===== src/rtl/tetris_pkg.sv =====
// Shared playfield definitions: board geometry, RAM address width and cell type codes.
// Used by the cell writer, the scan-side fetch and the type->RGB colour lookup.
// Pure declarations; no logic, no latency, no flow control.
package tetris_pkg;

  // Cell type field width and board geometry in cells
  localparam int CELL_W     = 3;
  localparam int BOARD_COLS = 10;
  localparam int BOARD_ROWS = 20;

  // Board RAM address width; BOARD_COLS*BOARD_ROWS-1 = 199 fits in 8 bits
  localparam int ADDR_W = 8;

  // Cell type codes as stored in the board RAM
  localparam logic [CELL_W-1:0] T_NONE   = 3'b000;
  localparam logic [CELL_W-1:0] T_CYAN   = 3'b001;
  localparam logic [CELL_W-1:0] T_BLUE   = 3'b010;
  localparam logic [CELL_W-1:0] T_YELLOW = 3'b011;
  localparam logic [CELL_W-1:0] T_GREEN  = 3'b100;
  localparam logic [CELL_W-1:0] T_PURPLE = 3'b101;
  localparam logic [CELL_W-1:0] T_RED    = 3'b110;
  localparam logic [CELL_W-1:0] T_ORANGE = 3'b111;

endpackage


===== src/rtl/cell_axis_counter.sv =====
// Cell index / sub-cell pixel counter for one beam axis, with an optional running base (index*BASE_STEP).
// Zero latency: outputs are the updated values for the pixel currently presented; state registers them.
// No backpressure: advances whenever step is asserted while active.
module cell_axis_counter
  import tetris_pkg::*;
#(
  parameter int COUNT     = 10,
  parameter int CELL_LOG2 = 4,
  parameter int IDX_W     = $clog2(COUNT),
  parameter int BASE_W    = 8,
  parameter int BASE_STEP = 0
) (
  input  logic                 clk,
  input  logic                 rst_n,
  input  logic                 restart,
  input  logic                 step,
  input  logic                 clear,
  output logic [IDX_W-1:0]     idx,
  output logic [CELL_LOG2-1:0] sub,
  output logic                 active,
  output logic                 sub_zero,
  output logic [BASE_W-1:0]    base
);

  localparam logic [CELL_LOG2-1:0] SUB_MAX  = '1;
  localparam logic [CELL_LOG2-1:0] SUB_ONE  = CELL_LOG2'(1);
  localparam logic [IDX_W-1:0]     IDX_LAST = IDX_W'(COUNT - 1);
  localparam logic [IDX_W-1:0]     IDX_ONE  = IDX_W'(1);
  localparam logic [BASE_W-1:0]    BASE_INC = BASE_W'(BASE_STEP);

  logic [IDX_W-1:0]     idx_q, idx_n;
  logic [CELL_LOG2-1:0] sub_q, sub_n;
  logic                 act_q, act_n;
  logic [BASE_W-1:0]    base_q, base_n;

  // Next-state: restart wins, otherwise step through sub-pixels and cells; clear drops active last
  always_comb begin
    idx_n  = idx_q;
    sub_n  = sub_q;
    act_n  = act_q;
    base_n = base_q;
    if (restart) begin
      idx_n  = '0;
      sub_n  = '0;
      base_n = '0;
      act_n  = 1'b1;
    end else begin
      if (step && act_q) begin
        if (sub_q == SUB_MAX) begin
          sub_n = '0;
          // Leaving the last cell ends the active span; idx/base hold at the last cell
          if (idx_q == IDX_LAST) begin
            act_n = 1'b0;
          end else begin
            idx_n  = idx_q + IDX_ONE;
            base_n = base_q + BASE_INC;
          end
        end else begin
          sub_n = sub_q + SUB_ONE;
        end
      end
      if (clear) begin
        act_n = 1'b0;
      end
    end
  end

  // Axis state register
  always_ff @(posedge clk) begin
    if (!rst_n) begin
      idx_q  <= '0;
      sub_q  <= '0;
      act_q  <= 1'b0;
      base_q <= '0;
    end else begin
      idx_q  <= idx_n;
      sub_q  <= sub_n;
      act_q  <= act_n;
      base_q <= base_n;
    end
  end

  // Outputs describe the pixel being presented this cycle
  assign idx      = idx_n;
  assign sub      = sub_n;
  assign active   = act_n;
  assign sub_zero = (sub_n == '0);
  assign base     = base_n;

endmodule


===== src/rtl/board_cell_fetch.sv =====
// Scan-side board reader: beam position -> board RAM address -> 3-bit cell type per pixel.
// Fixed 2-clk latency from (hpos,vpos,de) to (cell_type,in_board,de_out); rd_addr is same-cycle.
// No backpressure: the pipeline never stalls. Optional macro GRID_EN blanks cell edges to draw a 1-px grid.
module board_cell_fetch
  import tetris_pkg::*;
#(
  parameter int         COLS      = BOARD_COLS,
  parameter int         ROWS      = BOARD_ROWS,
  parameter int         CELL_LOG2 = 4,
  parameter logic [9:0] ORIGIN_X  = 10'd240,
  parameter logic [9:0] ORIGIN_Y  = 10'd80
) (
  input  logic              clk,
  input  logic              rst_n,
  input  logic [9:0]        hpos,
  input  logic [9:0]        vpos,
  input  logic              de,
  output logic [ADDR_W-1:0] rd_addr,
  input  logic [CELL_W-1:0] rd_data,
  output logic [CELL_W-1:0] cell_type,
  output logic              in_board,
  output logic              de_out
);

  localparam int COL_W = $clog2(COLS);
  localparam int ROW_W = $clog2(ROWS);

  // Stage 0: axis control decoded from the beam position
  logic line_start;
  logic x_restart;
  logic y_restart;

  assign line_start = (hpos == 10'd0);
  assign x_restart  = (hpos == ORIGIN_X);
  assign y_restart  = line_start && (vpos == ORIGIN_Y);

  logic [COL_W-1:0]     col_idx;
  logic [CELL_LOG2-1:0] subx;
  logic                 col_active;
  logic                 subx_zero;
  logic [ADDR_W-1:0]    col_base;

  logic [ROW_W-1:0]     row_idx;
  logic [CELL_LOG2-1:0] suby;
  logic                 row_active;
  logic                 suby_zero;
  logic [ADDR_W-1:0]    row_base;

  // Horizontal axis: starts at the board left edge, a new line always drops it
  cell_axis_counter #(
    .COUNT     (COLS),
    .CELL_LOG2 (CELL_LOG2),
    .IDX_W     (COL_W),
    .BASE_W    (ADDR_W),
    .BASE_STEP (0)
  ) u_xaxis (
    .clk      (clk),
    .rst_n    (rst_n),
    .restart  (x_restart),
    .step     (1'b1),
    .clear    (line_start),
    .idx      (col_idx),
    .sub      (subx),
    .active   (col_active),
    .sub_zero (subx_zero),
    .base     (col_base)
  );

  // Vertical axis: only moves at line start; row_base tracks row*COLS without a multiplier
  cell_axis_counter #(
    .COUNT     (ROWS),
    .CELL_LOG2 (CELL_LOG2),
    .IDX_W     (ROW_W),
    .BASE_W    (ADDR_W),
    .BASE_STEP (COLS)
  ) u_yaxis (
    .clk      (clk),
    .rst_n    (rst_n),
    .restart  (y_restart),
    .step     (line_start),
    .clear    (1'b0),
    .idx      (row_idx),
    .sub      (suby),
    .active   (row_active),
    .sub_zero (suby_zero),
    .base     (row_base)
  );

  // RAM address for the current pixel; held at 0 while in reset
  always_comb begin
    rd_addr = '0;
    if (rst_n) begin
      rd_addr = row_base + ADDR_W'(col_idx);
    end
  end

  // Stage-0 pixel flags travelling alongside the RAM read
  logic in0;
  logic grid0;

  assign in0   = de && row_active && col_active;
  assign grid0 = subx_zero || suby_zero;

  logic in_p;
  logic de_p;
  logic grid_p;

  // Stage 1: align pixel flags with the RAM read in flight
  always_ff @(posedge clk) begin
    if (!rst_n) begin
      in_p   <= 1'b0;
      de_p   <= 1'b0;
      grid_p <= 1'b0;
    end else begin
      in_p   <= in0;
      de_p   <= de;
      grid_p <= grid0;
    end
  end

  // Stage 2: register the cell type, zero outside the board (and on grid lines when enabled)
  always_ff @(posedge clk) begin
    if (!rst_n) begin
      cell_type <= T_NONE;
      in_board  <= 1'b0;
      de_out    <= 1'b0;
    end else begin
      in_board <= in_p;
      de_out   <= de_p;
`ifdef GRID_EN
      cell_type <= (in_p && !grid_p) ? rd_data : T_NONE;
`else
      cell_type <= in_p ? rd_data : T_NONE;
`endif
    end
  end

  // Counter outputs not needed by this reader
  logic unused_bits;
`ifdef GRID_EN
  assign unused_bits = ^{row_idx, subx, suby, col_base};
`else
  assign unused_bits = ^{row_idx, subx, suby, col_base, grid_p};
`endif

endmodule


===== config.mk =====
export PLATFORM = ihp-sg13g2
export DESIGN_NAME = board_cell_fetch
export DESIGN_NICKNAME = d
export VERILOG_FILES = /design/src/rtl/tetris_pkg.sv /design/src/rtl/cell_axis_counter.sv /design/src/rtl/board_cell_fetch.sv
export SDC_FILE = /design/constraint.sdc
export NUM_CORES = 1
export LEC_CHECK = 0
export BUFFER_PORTS_ARGS = -buffer_cell sg13g2_buf_2
export CORE_UTILIZATION = 55
export DETAILED_ROUTE_END_ITERATION = 10
export GPL_TIMING_DRIVEN = 0
export HOLD_SLACK_MARGIN = 0.12
export PLACE_DENSITY = 0.85
export SLEW_MARGIN = 20
export SYNTH_ARGS = -nofsm -noshare
export SYNTH_HDL_FRONTEND = slang
export SYNTH_SLANG_ARGS = --single-unit

===== constraint.sdc =====
create_clock -name clk -period 3.1 [get_ports clk]
set_clock_uncertainty 0.2 [all_clocks]
set_input_delay 0.465 -clock clk [delete_from_list [all_inputs] [get_ports clk]]
set_output_delay 0.465 -clock clk [all_outputs]
set_load 0.05 [all_outputs]

===== ihp-sg13g2_excerpts/config.mk =====
# Some lines of ihp-sg13g2/config.mk
# The design's config.mk overrides what is set with ?=.
export DONT_USE_CELLS += \
sg13g2_lgcp_1 \
sg13g2_sighold \
sg13g2_slgcp_1 \
sg13g2_dfrbp_2
export CORE_MARGIN ?= 17.5
export PLACE_DENSITY ?= 0.65
export MIN_ROUTING_LAYER    ?= Metal2
export MAX_ROUTING_LAYER    ?= Metal5

===== ihp-sg13g2_excerpts/tech.lef =====
# Some lines of ihp-sg13g2/lef/sg13g2_tech.lef
LAYER Metal1
  TYPE ROUTING ;
  DIRECTION HORIZONTAL ;
  PITCH 0.42 ;
  WIDTH 0.16 ;
END Metal1
LAYER Metal2
  TYPE ROUTING ;
  DIRECTION VERTICAL ;
  PITCH 0.48 ;
  WIDTH 0.20 ;
END Metal2
LAYER Metal3
  TYPE ROUTING ;
  DIRECTION HORIZONTAL ;
  PITCH 0.42 ;
  WIDTH 0.20 ;
END Metal3
LAYER Metal4
  TYPE ROUTING ;
  DIRECTION VERTICAL ;
  PITCH 0.48 ;
  WIDTH 0.20 ;
END Metal4
LAYER Metal5
  TYPE ROUTING ;
  DIRECTION HORIZONTAL ;
  PITCH 0.42 ;
  WIDTH 0.20 ;
END Metal5
# Some lines of ihp-sg13g2/lef/sg13g2_stdcell.lef
SITE CoreSite
  CLASS CORE ;
  SIZE 0.48 BY 3.78 ;
END CoreSite

===== ihp-sg13g2_excerpts/setRC.tcl =====
# Some lines of ihp-sg13g2/setRC.tcl
# kohm/um and pF/um, for estimates until the routed wires are extracted.
set_layer_rc -layer Metal2 -resistance 2.53519E-03 -capacitance 1.69121E-04
set_layer_rc -layer Metal3 -resistance 1.54329E-03 -capacitance 1.82832E-04
set_layer_rc -layer Metal4 -resistance 6.31424E-04 -capacitance 1.66454E-04
set_layer_rc -layer Metal5 -resistance 6.84051E-04 -capacitance 8.57431E-05
set_wire_rc -signal -resistance 2.07259E-03 -capacitance 1.73072E-04
set_wire_rc -clock -resistance 2.48603E-03 -capacitance 1.44812E-04

===== ihp-sg13g2_excerpts/cells.lib =====
/* An excerpt, not the whole library; the values are those that the flow read. It holds, for a
   selection of cell families, the type with the most instances after synthesis (run 1). Some cells
   of the worst setup path after synthesis (run 1) are included. Delay tables are given for some
   arcs of that path. Everything else is left out. */
/* ihp-sg13g2/lib/sg13g2_stdcell_typ_1p20V_25C.lib */
library (sg13g2_stdcell_typ_1p20V_25C) {
  delay_model : table_lookup;
  capacitive_load_unit (1,pf);
  leakage_power_unit : "1pW";
  time_unit : "1ns";
  voltage_unit : "1V";
  nom_temperature : 25;
  nom_voltage : 1.2;
  operating_conditions (sg13g2_stdcell_typ_1p20V_25C) {
    process : 1;
    temperature : 25;
    voltage : 1.2;
  }
  lu_table_template (TIMING_DELAY_7x7ds1) {
    variable_1 : input_net_transition;
    variable_2 : total_output_net_capacitance;
  }
  cell (sg13g2_and2_1) {
    area : 9.072;
    cell_leakage_power : 137.61;
    pin (X) {
      direction : "output";
      function : "(A*B)";
    }
    pin (A) {
      direction : "input";
      capacitance : 0.00254256;
    }
    pin (B) {
      direction : "input";
      capacitance : 0.00253612;
    }
  }
  cell (sg13g2_dfrbpq_1) {
    area : 48.9888;
    cell_leakage_power : 510.516;
    pin (Q) {
      direction : "output";
      function : "IQ";
    }
    pin (CLK) {
      direction : "input";
      capacitance : 0.00276968;
    }
    pin (D) {
      direction : "input";
      capacitance : 0.00141962;
    }
    pin (RESET_B) {
      direction : "input";
      capacitance : 0.00508666;
    }
    ff (IQ,IQN) {
      clear : "RESET_B'";
      clocked_on : "CLK";
      next_state : "D";
    }
  }
  cell (sg13g2_nand2_1) {
    area : 7.2576;
    cell_leakage_power : 81.2456;
    pin (Y) {
      direction : "output";
      function : "!(A*B)";
    }
    pin (A) {
      direction : "input";
      capacitance : 0.00288593;
    }
    pin (B) {
      direction : "input";
      capacitance : 0.00297812;
    }
  }
  cell (sg13g2_nand3_1) {
    area : 9.072;
    pin (Y) {
      direction : "output";
      function : "!(A*B*C)";
      timing () {
        related_pin : "B";
        timing_sense : negative_unate;
        timing_type : combinational;
        cell_fall (TIMING_DELAY_7x7ds1) {
          index_1 ("0.0186, 0.0966, 0.174, 0.3294, 0.6408, 1.263, 2.5074");
          index_2 ("0.001, 0.0234, 0.039, 0.0648, 0.108, 0.18, 0.3");
          values ( \
            "0.0533148, 0.188643, 0.281644, 0.435409, 0.692412, 1.12095, 1.83511", \
            "0.0793009, 0.223065, 0.316535, 0.470481, 0.727995, 1.15692, 1.87092", \
            "0.0964369, 0.254611, 0.349713, 0.504202, 0.761771, 1.19054, 1.9057", \
            "0.119542, 0.308527, 0.411013, 0.569884, 0.82877, 1.25777, 1.97299", \
            "0.151558, 0.395689, 0.514605, 0.689952, 0.960926, 1.39386, 2.10871", \
            "0.19783, 0.52577, 0.675432, 0.886294, 1.19177, 1.65365, 2.38264", \
            "0.268195, 0.709684, 0.911292, 1.18024, 1.55747, 2.09096, 2.88425" \
          );
        }
      }
    }
    pin (A) {
      direction : "input";
      capacitance : 0.00287977;
    }
    pin (B) {
      direction : "input";
      capacitance : 0.00300949;
    }
    pin (C) {
      direction : "input";
      capacitance : 0.00297917;
    }
  }
  cell (sg13g2_nor2_1) {
    area : 7.2576;
    cell_leakage_power : 82.9235;
    pin (Y) {
      direction : "output";
      function : "!(A+B)";
    }
    pin (A) {
      direction : "input";
      capacitance : 0.00304068;
    }
    pin (B) {
      direction : "input";
      capacitance : 0.00291906;
    }
  }
  cell (sg13g2_nor3_2) {
    area : 16.3296;
    pin (Y) {
      direction : "output";
      function : "!(A+B+C)";
      timing () {
        related_pin : "A";
        timing_sense : negative_unate;
        timing_type : combinational;
        cell_rise (TIMING_DELAY_7x7ds1) {
          index_1 ("0.0186, 0.0966, 0.174, 0.3294, 0.6408, 1.263, 2.5074");
          index_2 ("0.001, 0.0468, 0.078, 0.1296, 0.216, 0.36, 0.6");
          values ( \
            "0.0698204, 0.274513, 0.411829, 0.638429, 1.01783, 1.65016, 2.70379", \
            "0.0948904, 0.301871, 0.439684, 0.66699, 1.04692, 1.67923, 2.73304", \
            "0.109775, 0.323608, 0.461461, 0.688967, 1.06903, 1.70201, 2.75691", \
            "0.128533, 0.362803, 0.502901, 0.731004, 1.11134, 1.74478, 2.79978", \
            "0.149125, 0.428172, 0.57874, 0.814054, 1.19694, 1.83053, 2.88534", \
            "0.168562, 0.527175, 0.698296, 0.957682, 1.35908, 2.00138, 3.05584", \
            "0.199321, 0.666973, 0.881741, 1.18385, 1.63132, 2.31513, 3.39595" \
          );
        }
      }
    }
    pin (A) {
      direction : "input";
      capacitance : 0.00575969;
    }
    pin (B) {
      direction : "input";
      capacitance : 0.0057518;
    }
    pin (C) {
      direction : "input";
      capacitance : 0.00557185;
    }
  }
  cell (sg13g2_xnor2_1) {
    area : 14.5152;
    pin (Y) {
      direction : "output";
      function : "!(A^B)";
      timing () {
        related_pin : "B";
        timing_sense : non_unate;
        timing_type : combinational;
        cell_rise (TIMING_DELAY_7x7ds1) {
          index_1 ("0.0186, 0.0966, 0.174, 0.3294, 0.6408, 1.263, 2.5074");
          index_2 ("0.001, 0.0234, 0.039, 0.0648, 0.108, 0.18, 0.3");
          values ( \
            "0.04714, 0.18021, 0.270233, 0.418857, 0.667403, 1.08137, 1.77114", \
            "0.0754391, 0.216223, 0.306536, 0.455278, 0.70431, 1.11826, 1.80917", \
            "0.0931871, 0.250497, 0.341779, 0.490536, 0.739384, 1.15429, 1.84316", \
            "0.117208, 0.310498, 0.410206, 0.56315, 0.812356, 1.22616, 1.91621", \
            "0.149833, 0.402467, 0.524303, 0.697577, 0.959387, 1.37655, 2.06584", \
            "0.191337, 0.52849, 0.685582, 0.903255, 1.20989, 1.66133, 2.36013", \
            "0.243792, 0.692733, 0.905899, 1.19166, 1.58563, 2.13011, 2.91259" \
          );
        }
      }
    }
    pin (A) {
      direction : "input";
      capacitance : 0.00562179;
    }
    pin (B) {
      direction : "input";
      capacitance : 0.00508831;
    }
  }
  cell (sg13g2_xor2_1) {
    area : 14.5152;
    cell_leakage_power : 184.817;
    pin (X) {
      direction : "output";
      function : "(A^B)";
    }
    pin (A) {
      direction : "input";
      capacitance : 0.00574527;
    }
    pin (B) {
      direction : "input";
      capacitance : 0.00513561;
    }
  }
}

; Use of the excerpt's cells after synthesis (run 1)
[synth_cells_by_type]
columns = lib_cell, count, total_area_um2
row1 = nor2_1, 41, 297.6
row2 = dfrbpq_1, 34, 1665.6
row3 = and2_1, 17, 154.2
row4 = xor2_1, 14, 203.2
row5 = xnor2_1, 12, 174.2
row6 = nand2_1, 12, 87.1
row7 = nand3_1, 10, 90.7
row8 = nor3_2, 1, 16.3
row9 = types not in the excerpt (18), 67, 738.4
row10 = all cells, 208, 3427.4

; Worst setup path after synthesis (run 1), arc by arc
; Ideal clock, no wire load.
[synth_launch]
path_kind = input to output
port_arrival_ns = 0.4650
[synth_arcs]
columns = lib_cell, arc, edge_in_out, input_slew_ns, load_pF, cell_delay_ns, t_out_ns
row1 = nor4_2, A to Y, fall to rise, 0.0000, 0.0088, 0.1518, 0.6168
row2 = nand3_1, B to Y, rise to fall, 0.1346, 0.0172, 0.1970, 0.8139
row3 = nor3_2, A to Y, fall to rise, 0.1702, 0.0281, 0.2353, 1.0492
row4 = xnor2_1, B to Y, rise to rise, 0.2136, 0.0113, 0.1760, 1.2252
row5 = a221oi_1, B2 to Y, rise to fall, 0.1495, 0.0032, 0.1046, 1.3297
row6 = o21ai_1, A2 to Y, fall to rise, 0.0796, 0.0121, 0.1621, 1.4918
row7 = nor2_1, B to Y, rise to fall, 0.1585, 0.0063, 0.0748, 1.5666
row8 = nor3_1, B to Y, fall to rise, 0.0524, 0.0500, 0.5157, 2.0823
[synth_capture]
arrival_time_ns = 2.0823
t_required_ns = 2.4350
setup_slack_ns = 0.3527

==> results of run 1 <==
## through the flow
step	setup TNS (ns)	power (mW)	util	hold slack (ns)	worst slack [ns]
finish	0	0.838	0.724	0.124	0.190
global route	0	0.863	0.724	0.156	0.00301
CTS	0	0.843	0.717	0.130	0.0867
detailed placement	-0.00847	0.625	0.680	0.0589	-0.00847
global placement	0	0.624	0.677	0.0522	0.0185
floorplan	0	0.611	-	0.0490	0.353
## kinds of logic after synthesis
group | Yosys count | synth area share
muxes | 4 | 0.0212
and+or+nand+nor | 114 | 0.307
other | 1 | 0.00212
xor gates and xnor gates | 26 | 0.110
AOI/OAI and AO/OA | 15 | 0.0492
DFF | 34 | 0.486
buffers and inverters | 14 | 0.0249
## repair_timing
| item | in CTS | in global routing |
|---|---|---|
| setup buffers | 1 | 3 |
| hold buffers | 3 | 0 |
| gates resized for setup | 0 | 1 |
| endpoints found under the hold margin | 3 | 0 |
| pin swaps | 1 | 1 |
| setup endpoints to repair | 1 | 3 |
## tightest hold or removal path, delay by kind of cell, from the launching register on
kind / cells / cell delay, ns
AND/OR/NAND/NOR: 1 / 0.03
flip-flops: 1 / 0.19
XOR/XNOR: 1 / 0.08
## layout by cell type, fill, tap and decap left out
cell,count
a21o_1,4
a21oi_1,4
a221oi_1,3
a22oi_1,1
and2_1,17
and3_1,3
and4_1,7
buf_1,11
buf_2,37
buf_4,10
dfrbpq_1,34
dlygate4sd3_1,3
inv_1,15
mux2_1,4
nand2_1,12
nand3_1,10
nand4_1,7
nor2_1,41
nor3_1,3
nor3_2,1
nor4_1,4
nor4_2,3
o21ai_1,3
or2_1,4
or3_1,1
or4_1,1
tiehi,34
xnor2_1,12
xor2_1,14
## area by class of cell
| cell class | instances | share of cell area |
|---|---|---|
| Sequential cell | 34 | 0.389 |
| Multi-Input combinational cell | 159 | 0.392 |
| Clock buffer | 9 | 0.0305 |
| Timing Repair Buffer | 47 | 0.103 |
| Clock inverter | 6 | 0.00762 |
| Tie cell | 34 | 0.0576 |
| Buffer | 5 | 0.00847 |
| Inverter | 9 | 0.0114 |
## power breakdown
part / total, mW / internal (mW) / switching, mW
combinational: 0.0266 / 0.0110 / 0.0156
sequential: 0.593 / 0.593 / 0.000156
clock: 0.218 / 0.112 / 0.106
total: 0.838 / 0.716 / 0.122
## worst max path at each step
stage	from	to	slack [ns]
final	hpos[7]	rd_addr[6]	0.19
after global routing	hpos[7]	rd_addr[6]	0.003
after CTS	hpos[2]	rd_addr[7]	0.09
after detailed placement	hpos[2]	rd_addr[6]	-0.008
after global placement	hpos[2]	rd_addr[6]	0.02
after floorplan	hpos[2]	rd_addr[3]	0.35
## state kept, by name, summed over array words and instances (netlist names)
name	count
u_yaxis.sub_q	4
u_yaxis.base_q	8
u_xaxis.act_q	1
u_yaxis.act_q	1
de_p	1
in_board	1
de_out	1
in_p	1
cell_type	3
u_xaxis.sub_q	4
u_yaxis.idx_q	5
u_xaxis.idx_q	4
## metal layers
metal	global-route usage	wire [µm]	vias to the layer above
Metal2	0.187	3470	687
Metal1	-	-	891
Metal5	0	26	-
Metal3	0.0938	2340	34
Metal4	0	108	2
==> flow_metrics.tcl, run 1 <==
set metrics [dict create \
    status "completed" \
    regToRegEndpoint "u_yaxis.idx_q[4]" \
    avgSynthCellArea_um2 16.5 \
    synth_area_leaders "dfrbpq_1 (49%), nor2_1 (8.7%), xor2_1 (5.9%)" \
    rrSetupSlack_ns 1.43 \
    start_util 0.579 \
    crit_chain "buf_2 -> nor4_2 -> nand3_1 -> buf_4 -> or4_1 -> xor2_1 -> a221oi_1 -> o21ai_1 -> o21ai_1 -> nand3_1 -> mux2_1 -> buf_2" \
    leakagePower_nw 120 \
    critPathRequiredTime_ns 2.43 \
    antenna_found_initial 0 \
    grt_pass1_vias 1584 \
    worstHoldStart "u_yaxis.idx_q[4]" \
    power.density_nw_per_um2 196 \
    drv_fanout 0 \
    hold_end "u_yaxis.idx_q[4]" \
    max_freq_mhz 344 \
    synth_seq_cells 34 \
    clock-sinks 34 \
    cts_buffers 9 \
    clk_latency_ns 0.22 \
    hold_depth 2 \
    max_stage_delay_ns 0.21 \
    vias 1614 \
    syn_inst 208 \
    cp_data_arrival_time_ns 2.24 \
    crit_buf_inv 3 \
    yosys.area.top_type "dfrbpq_1" \
    rsz0062_at_grt "false" \
    critPathLaunchType "input port" \
    fin_area_um2 4280 \
    nFillCells 288 \
    routedWlPerCell_um 19.6 \
    cts_buffer_depth 2 \
    dieArea_um2 13000 \
    cts_root_buffer "buf_4" \
    via_per_inst 5.33 \
    postRouteAntennaNets 0 \
    htree_levels 3 \
    cap_violations 0 \
    synth.distinct_cells 26 \
    period_needed_ns 2.91 \
    yosys_warnings 1 \
    path_clk_slew_ns 0.04 \
    track_usage 0.0674 \
    hpwl_um 4650 \
    synth_most_common_cell "nor2_1" \
    setup_viol 0 \
    instances_no_fill 303 \
    drc 0 \
    synthFlopType "dfrbpq_1" \
    r2r_cells 8 \
    gp_congestion 0.544 \
    drv_slew 0 \
    nets 325 \
    drt_iter0_markers 147 \
    slew_headroom 0.880 \
    synth_top_area_frac 0.486 \
    reg2reg_from "u_yaxis.sub_q[0]" \
    dp_cells 281 \
    port_buffers 37 \
    peakVddDrop_mv 1.40 \
    diodes 0 \
    end_kind "primary output" \
    well_tap_count 0 \
    coreArea_um2 5910 \
    area_growth_pct 25.0 \
    grt_pass1_wl_um 9490 \
    regArea_um2 1670 \
    grt_overflow 0 \
    crit_family "simple AND/OR/NAND/NOR gates" \
    firstDrtPassIters 4 \
    io_pins 39 \
    hp-class "flip-flop to flip-flop" \
    path_class "input port to primary output" \
    finalHoldViolCount 0 \
    grt_max_degree 9 \
    worst_pin_slew_ns 0.301 \
    worst-path-stages 12 \
    ys_top_cells_by_count "nor2_1 (41), dfrbpq_1 (34), and2_1 (17)" \
    routed_wirelength_um 5950 \
    fin_crit_sh 0.939 \
    die_w_um 114 \
    critPathMaxFanout 5 \
    multiInputGateArea_um2 1680 \
    placed_cell_area_um2 4020 \
    fp.dieH_um 114 \
    slowest_stage "or4_1" \
    mappedNetlistArea_um2 3430 \
    row_count 20 \
    cts_tree "done" \
    drive_above_1_share 0.168 \
    yosysSeqAreaShare 0.486 \
]
Power figures use the tool's default switching activity.
==> inputs of run 2 (changes only) <==
--- a/config.mk
+++ b/config.mk
@@ -7,6 +7,7 @@
 export LEC_CHECK = 0
 export BUFFER_PORTS_ARGS = -buffer_cell sg13g2_buf_2
 export CORE_UTILIZATION = 55
+export CTS_BUF_LIST = sg13g2_buf_16
 export DETAILED_ROUTE_END_ITERATION = 10
 export GPL_TIMING_DRIVEN = 0
 export HOLD_SLACK_MARGIN = 0.12
==> flow_metrics.tcl, run 2 (synthesis results as in run 1) <==
set metrics [dict create \
    holdWs_ns 0.119 \
    slew_headroom 0.883 \
    place_ws_ns -0.00847 \
    setup_viol 0 \
    status "completed" \
    clock-sinks 34 \
    hp-class "flip-flop to flip-flop" \
    via_per_inst 5.37 \
    track_usage 0.0725 \
    path_clk_slew_ns 0.02 \
    cts_tree "done" \
    vias 1626 \
    peakVddDrop_mv 1.86 \
    start_util 0.579 \
    critPathRequiredTime_ns 2.43 \
    startpoint "hpos[2]" \
    cts_buffer_depth 2 \
    row_count 20 \
    end_kind "primary output" \
    routedWlPerCell_um 21.5 \
    power.density_nw_per_um2 265 \
    cts_root_buffer "buf_16" \
    drt_iter0_markers 127 \
    clk_latency_ns 0.16 \
    drv_fanout 0 \
    hpwl_um 4650 \
    gp_congestion 0.544 \
    finalHoldViolCount 0 \
    setup_tns_ns 0 \
    worst_pin_slew_ns 0.294 \
    htree_levels 3 \
    max_freq_mhz 338 \
    antenna_found_initial 0 \
    fp.dieH_um 114 \
    drc 0 \
    layout_setup_ws_ns 0.145 \
    largest_reg_flops 8 \
    cap_violations 0 \
    routed_wirelength_um 6530 \
    diodes 0 \
    cts_buffers 9 \
    port_buffers 37 \
    final_cell_mix "nor2_1 (41), buf_2 (37), dfrbpq_1 (34), tiehi (34), and2_1 (17)" \
    path_class "input port to primary output" \
    leakagePower_nw 114 \
    io_pins 39 \
    top_register "u_yaxis.base_q" \
    mostFrequentLayoutCell "nor2_1" \
    postRouteAntennaNets 0 \
    reg2reg_from "u_yaxis.sub_q[0]" \
    grt_pass1_wl_um 10100 \
    drv_slew 0 \
    coreArea_um2 5910 \
    worstHoldStart "u_yaxis.idx_q[4]" \
    fin_crit_sh 0.953 \
    well_tap_count 0 \
    critPathLaunchType "input port" \
    cp_data_arrival_time_ns 2.29 \
    drive_above_1_share 0.168 \
    critPathMaxFanout 5 \
    reg_top3 "u_yaxis.base_q x8, u_yaxis.idx_q x5" \
    period_needed_ns 2.95 \
    nets 325 \
    grt_pass1_vias 1608 \
    grt_overflow 0 \
    firstDrtPassIters 4 \
    dieArea_um2 13000 \
    area_growth_pct 33.1 \
    die_w_um 114 \
    grt_max_degree 9 \
]
run 2: cell types whose count changed in the layout (fill, tap and decap cells not counted):
| cell | previous run | this run |
|---|---|---|
| buf_16 | 0 | 9 |
| buf_4 | 10 | 1 |
run 2: metrics by stage:
stage / utilization / cells / power [mW] / area [µm²]
floorplan: - / 241 / 0.611 / 3670
global placement: 0.677 / 278 / 0.624 / 4000
detailed placement: 0.680 / 281 / 0.625 / 4020
CTS: 0.764 / 300 / 1.21 / 4520
global route: 0.771 / 303 / 1.23 / 4560
finish: 0.771 / 303 / 1.21 / 4560
run 2: worst max-delay path, stage by stage:
cell and delay, ns:
buf_2 0.06, nor4_2 0.19, nand3_1 0.13, buf_4 0.12, or4_1 0.21, xor2_1 0.13, a221oi_1 0.17, o21ai_1 0.17
o21ai_1 0.18, nand3_1 0.15, mux2_1 0.17, buf_2 0.15
run 2: repair_timing:
item	CTS	global route
endpoints found under the hold margin	3	0
setup buffers	1	3
gates resized for setup	0	1
endpoints found under the setup margin	1	3
cloned	0	0
hold buffers	3	0
pin swaps	1	1
run 2: final timing paths:
kind	to	slack, ns	depth (start not counted)
worst min-delay path	u_yaxis.idx_q[4]	0.12	2
worst max register to register	u_yaxis.idx_q[4]	1.41	8
worst min register to register	u_yaxis.idx_q[4]	0.12	2
worst max-delay path	rd_addr[6]	0.15	12
run 2: cell type report:
| cell class | instances | area, µm² |
|---|---|---|
| plain buffers | 5 | 36.3 |
| tie cells | 34 | 247 |
| flip-flops and latches | 34 | 1670 |
| multi-input cells | 159 | 1680 |
| repair buffers | 47 | 443 |
| fillers | 256 | 1350 |
| inverters | 9 | 49.0 |
| clock inverters | 6 | 32.7 |
| clock buffers | 9 | 408 |
run 2: routing by layer:
metal   vias to the layer above  GRT usage  wire, µm
Metal5                        -          0         0
Metal4                        0          0       321
Metal3                       40     0.0944      2450
Metal2                      696      0.210      3760
Metal1                      890          -         -
run 2: power breakdown:
group | total [mW] | internal, mW | switching [mW]
sequential | 0.596 | 0.596 | 0.000219
clock | 0.584 | 0.427 | 0.158
combinational | 0.0270 | 0.0110 | 0.0160
==> inputs of run 3 (changes only) <==
--- a/config.mk
+++ b/config.mk
@@ -12,6 +12,7 @@
 export GPL_TIMING_DRIVEN = 0
 export HOLD_SLACK_MARGIN = 0.12
 export PLACE_DENSITY = 0.85
+export RECOVER_POWER = 50
 export SLEW_MARGIN = 20
 export SYNTH_ARGS = -nofsm -noshare
 export SYNTH_HDL_FRONTEND = slang
==> flow_metrics.tcl, run 3 (synthesis results as in run 1) <==
set metrics [dict create \
    antenna_found_initial 0 \
    place_ws_ns -0.00847 \
    hpwl_um 4650 \
    grt_pass1_wl_um 10100 \
    setup_tns_ns 0 \
    path_class "input port to primary output" \
    cap_violations 0 \
    io_pins 39 \
    htree_levels 3 \
    dieArea_um2 13000 \
    fp.dieH_um 114 \
    path_clk_slew_ns 0.02 \
    grt_pass1_vias 1608 \
    clk_latency_ns 0.16 \
    slew_headroom 0.882 \
    routedWlPerCell_um 21.6 \
    crit_buf_inv 3 \
    holdWs_ns 0.119 \
    track_usage 0.0725 \
    grt_overflow 0 \
    max_stage_delay_ns 0.21 \
    mostFrequentLayoutCell "nor2_1" \
    dr_wl_metal3_um 2440 \
    p_total_mw 1.21 \
    routed_wirelength_um 6530 \
    drv_slew 0 \
    well_tap_count 0 \
    largest_reg_flops 8 \
    drv_fanout 0 \
    fin_crit_sh 0.951 \
    end_kind "primary output" \
    drt_iter0_markers 127 \
    power.density_nw_per_um2 265 \
    critPathMaxFanout 5 \
    start_util 0.579 \
    critPathRequiredTime_ns 2.43 \
    via_per_inst 5.35 \
    area_growth_pct 32.8 \
    die_w_um 114 \
    layout_setup_ws_ns 0.151 \
    port_buffers 37 \
    metal4WireLength_um 350 \
    peakVddDrop_mv 1.86 \
    worst_pin_slew_ns 0.297 \
    firstDrtPassIters 4 \
    postRouteAntennaNets 0 \
    drc 0 \
    status "completed" \
    setup_viol 0 \
    finalHoldViolCount 0 \
    clock-sinks 34 \
    slowest_stage "or4_1" \
    coreArea_um2 5910 \
    reg_top3 "u_yaxis.base_q x8, u_yaxis.idx_q x5" \
    crit_family "simple AND/OR/NAND/NOR gates" \
    critPathLaunchType "input port" \
    nets 325 \
    nFillCells 260 \
    leakagePower_nw 114 \
    max_freq_mhz 339 \
    cp_data_arrival_time_ns 2.28 \
    grt_max_degree 9 \
    gp_congestion 0.544 \
    top_layer "Metal4" \
    top_register "u_yaxis.base_q" \
    cts_tree "done" \
    final_cell_mix "nor2_1 (41), dfrbpq_1 (34), tiehi (34), buf_2 (32), and2_1 (17)" \
    vias 1621 \
    row_count 20 \
    period_needed_ns 2.95 \
    hp-class "flip-flop to flip-flop" \
    crit_chain "buf_2 -> nor4_2 -> nand3_1 -> buf_4 -> or4_1 -> xor2_1 -> a221oi_1 -> o21ai_1 -> o21ai_1 -> nand3_1 -> mux2_1 -> buf_2" \
    wl_metal2_um 3740 \
    cts_buffer_depth 2 \
    cts_buffers 9 \
    cts_root_buffer "buf_16" \
    drive_above_1_share 0.152 \
    diodes 0 \
]
-- run 3: cell count changes in the layout (fill, tap and decap cells not counted) --
cell,before,now
buf_2,37,32
buf_1,11,16
-- run 3: through the flow --
stage               area [µm²]  std cells  utilization
finish                    4550        303        0.770
global route              4550        303        0.770
CTS                       4520        300        0.764
detailed placement        4020        281        0.680
global placement          4000        278        0.677
floorplan                 3670        241            -
-- run 3: worst paths after layout --
path,from,end,slack [ns],cells past startpoint
hold / removal,u_yaxis.idx_q[4],u_yaxis.idx_q[4],0.12,2
setup reg to reg,u_yaxis.sub_q[0],u_yaxis.idx_q[4],1.42,8
hold reg to reg,u_yaxis.idx_q[4],u_yaxis.idx_q[4],0.12,2
setup / recovery,hpos[2],rd_addr[6],0.15,12
-- run 3: layout make-up --
cell class / instances / area (µm²) / share of cell area
tie: 34 / 247 / 0.0542
inverter: 9 / 49.0 / 0.0108
timing repair buffer: 47 / 434 / 0.0953
sequential: 34 / 1670 / 0.366
clock inverter: 6 / 32.7 / 0.00717
multi-input combinational: 159 / 1680 / 0.369
clock buffer: 9 / 408 / 0.0897
buffer: 5 / 36.3 / 0.00797
-- run 3: worst register-to-register path, delay by kind of cell, from the launching register on --
family	cells	stage delay, ns
XOR/XNOR	1	0.10
buffers and inverters	1	0.20
flip-flops	1	0.21
AND/OR/NAND/NOR	6	0.83
-- run 3: what timing repair did --
item | in CTS | in global routing
hold buffers | 3 | 0
pin swaps | 1 | 1
setup buffers | 1 | 3
hold endpoints to repair | 3 | 0
gates resized for setup | 0 | 1
endpoints found under the setup margin | 1 | 3
-- run 3: metal layers --
| layer | vias up | track usage |
|---|---|---|
| Metal3 | 47 | 0.0944 |
| Metal2 | 683 | 0.210 |
| Metal4 | 0 | 0 |
| Metal1 | 891 | - |
| Metal5 | - | 0 |
-- run 3: report_power, final --
part	internal, mW	switching (mW)
Clock	0.427	0.158
Combinational	0.0109	0.0160
Sequential	0.596	0.000206
Total	1.03	0.174
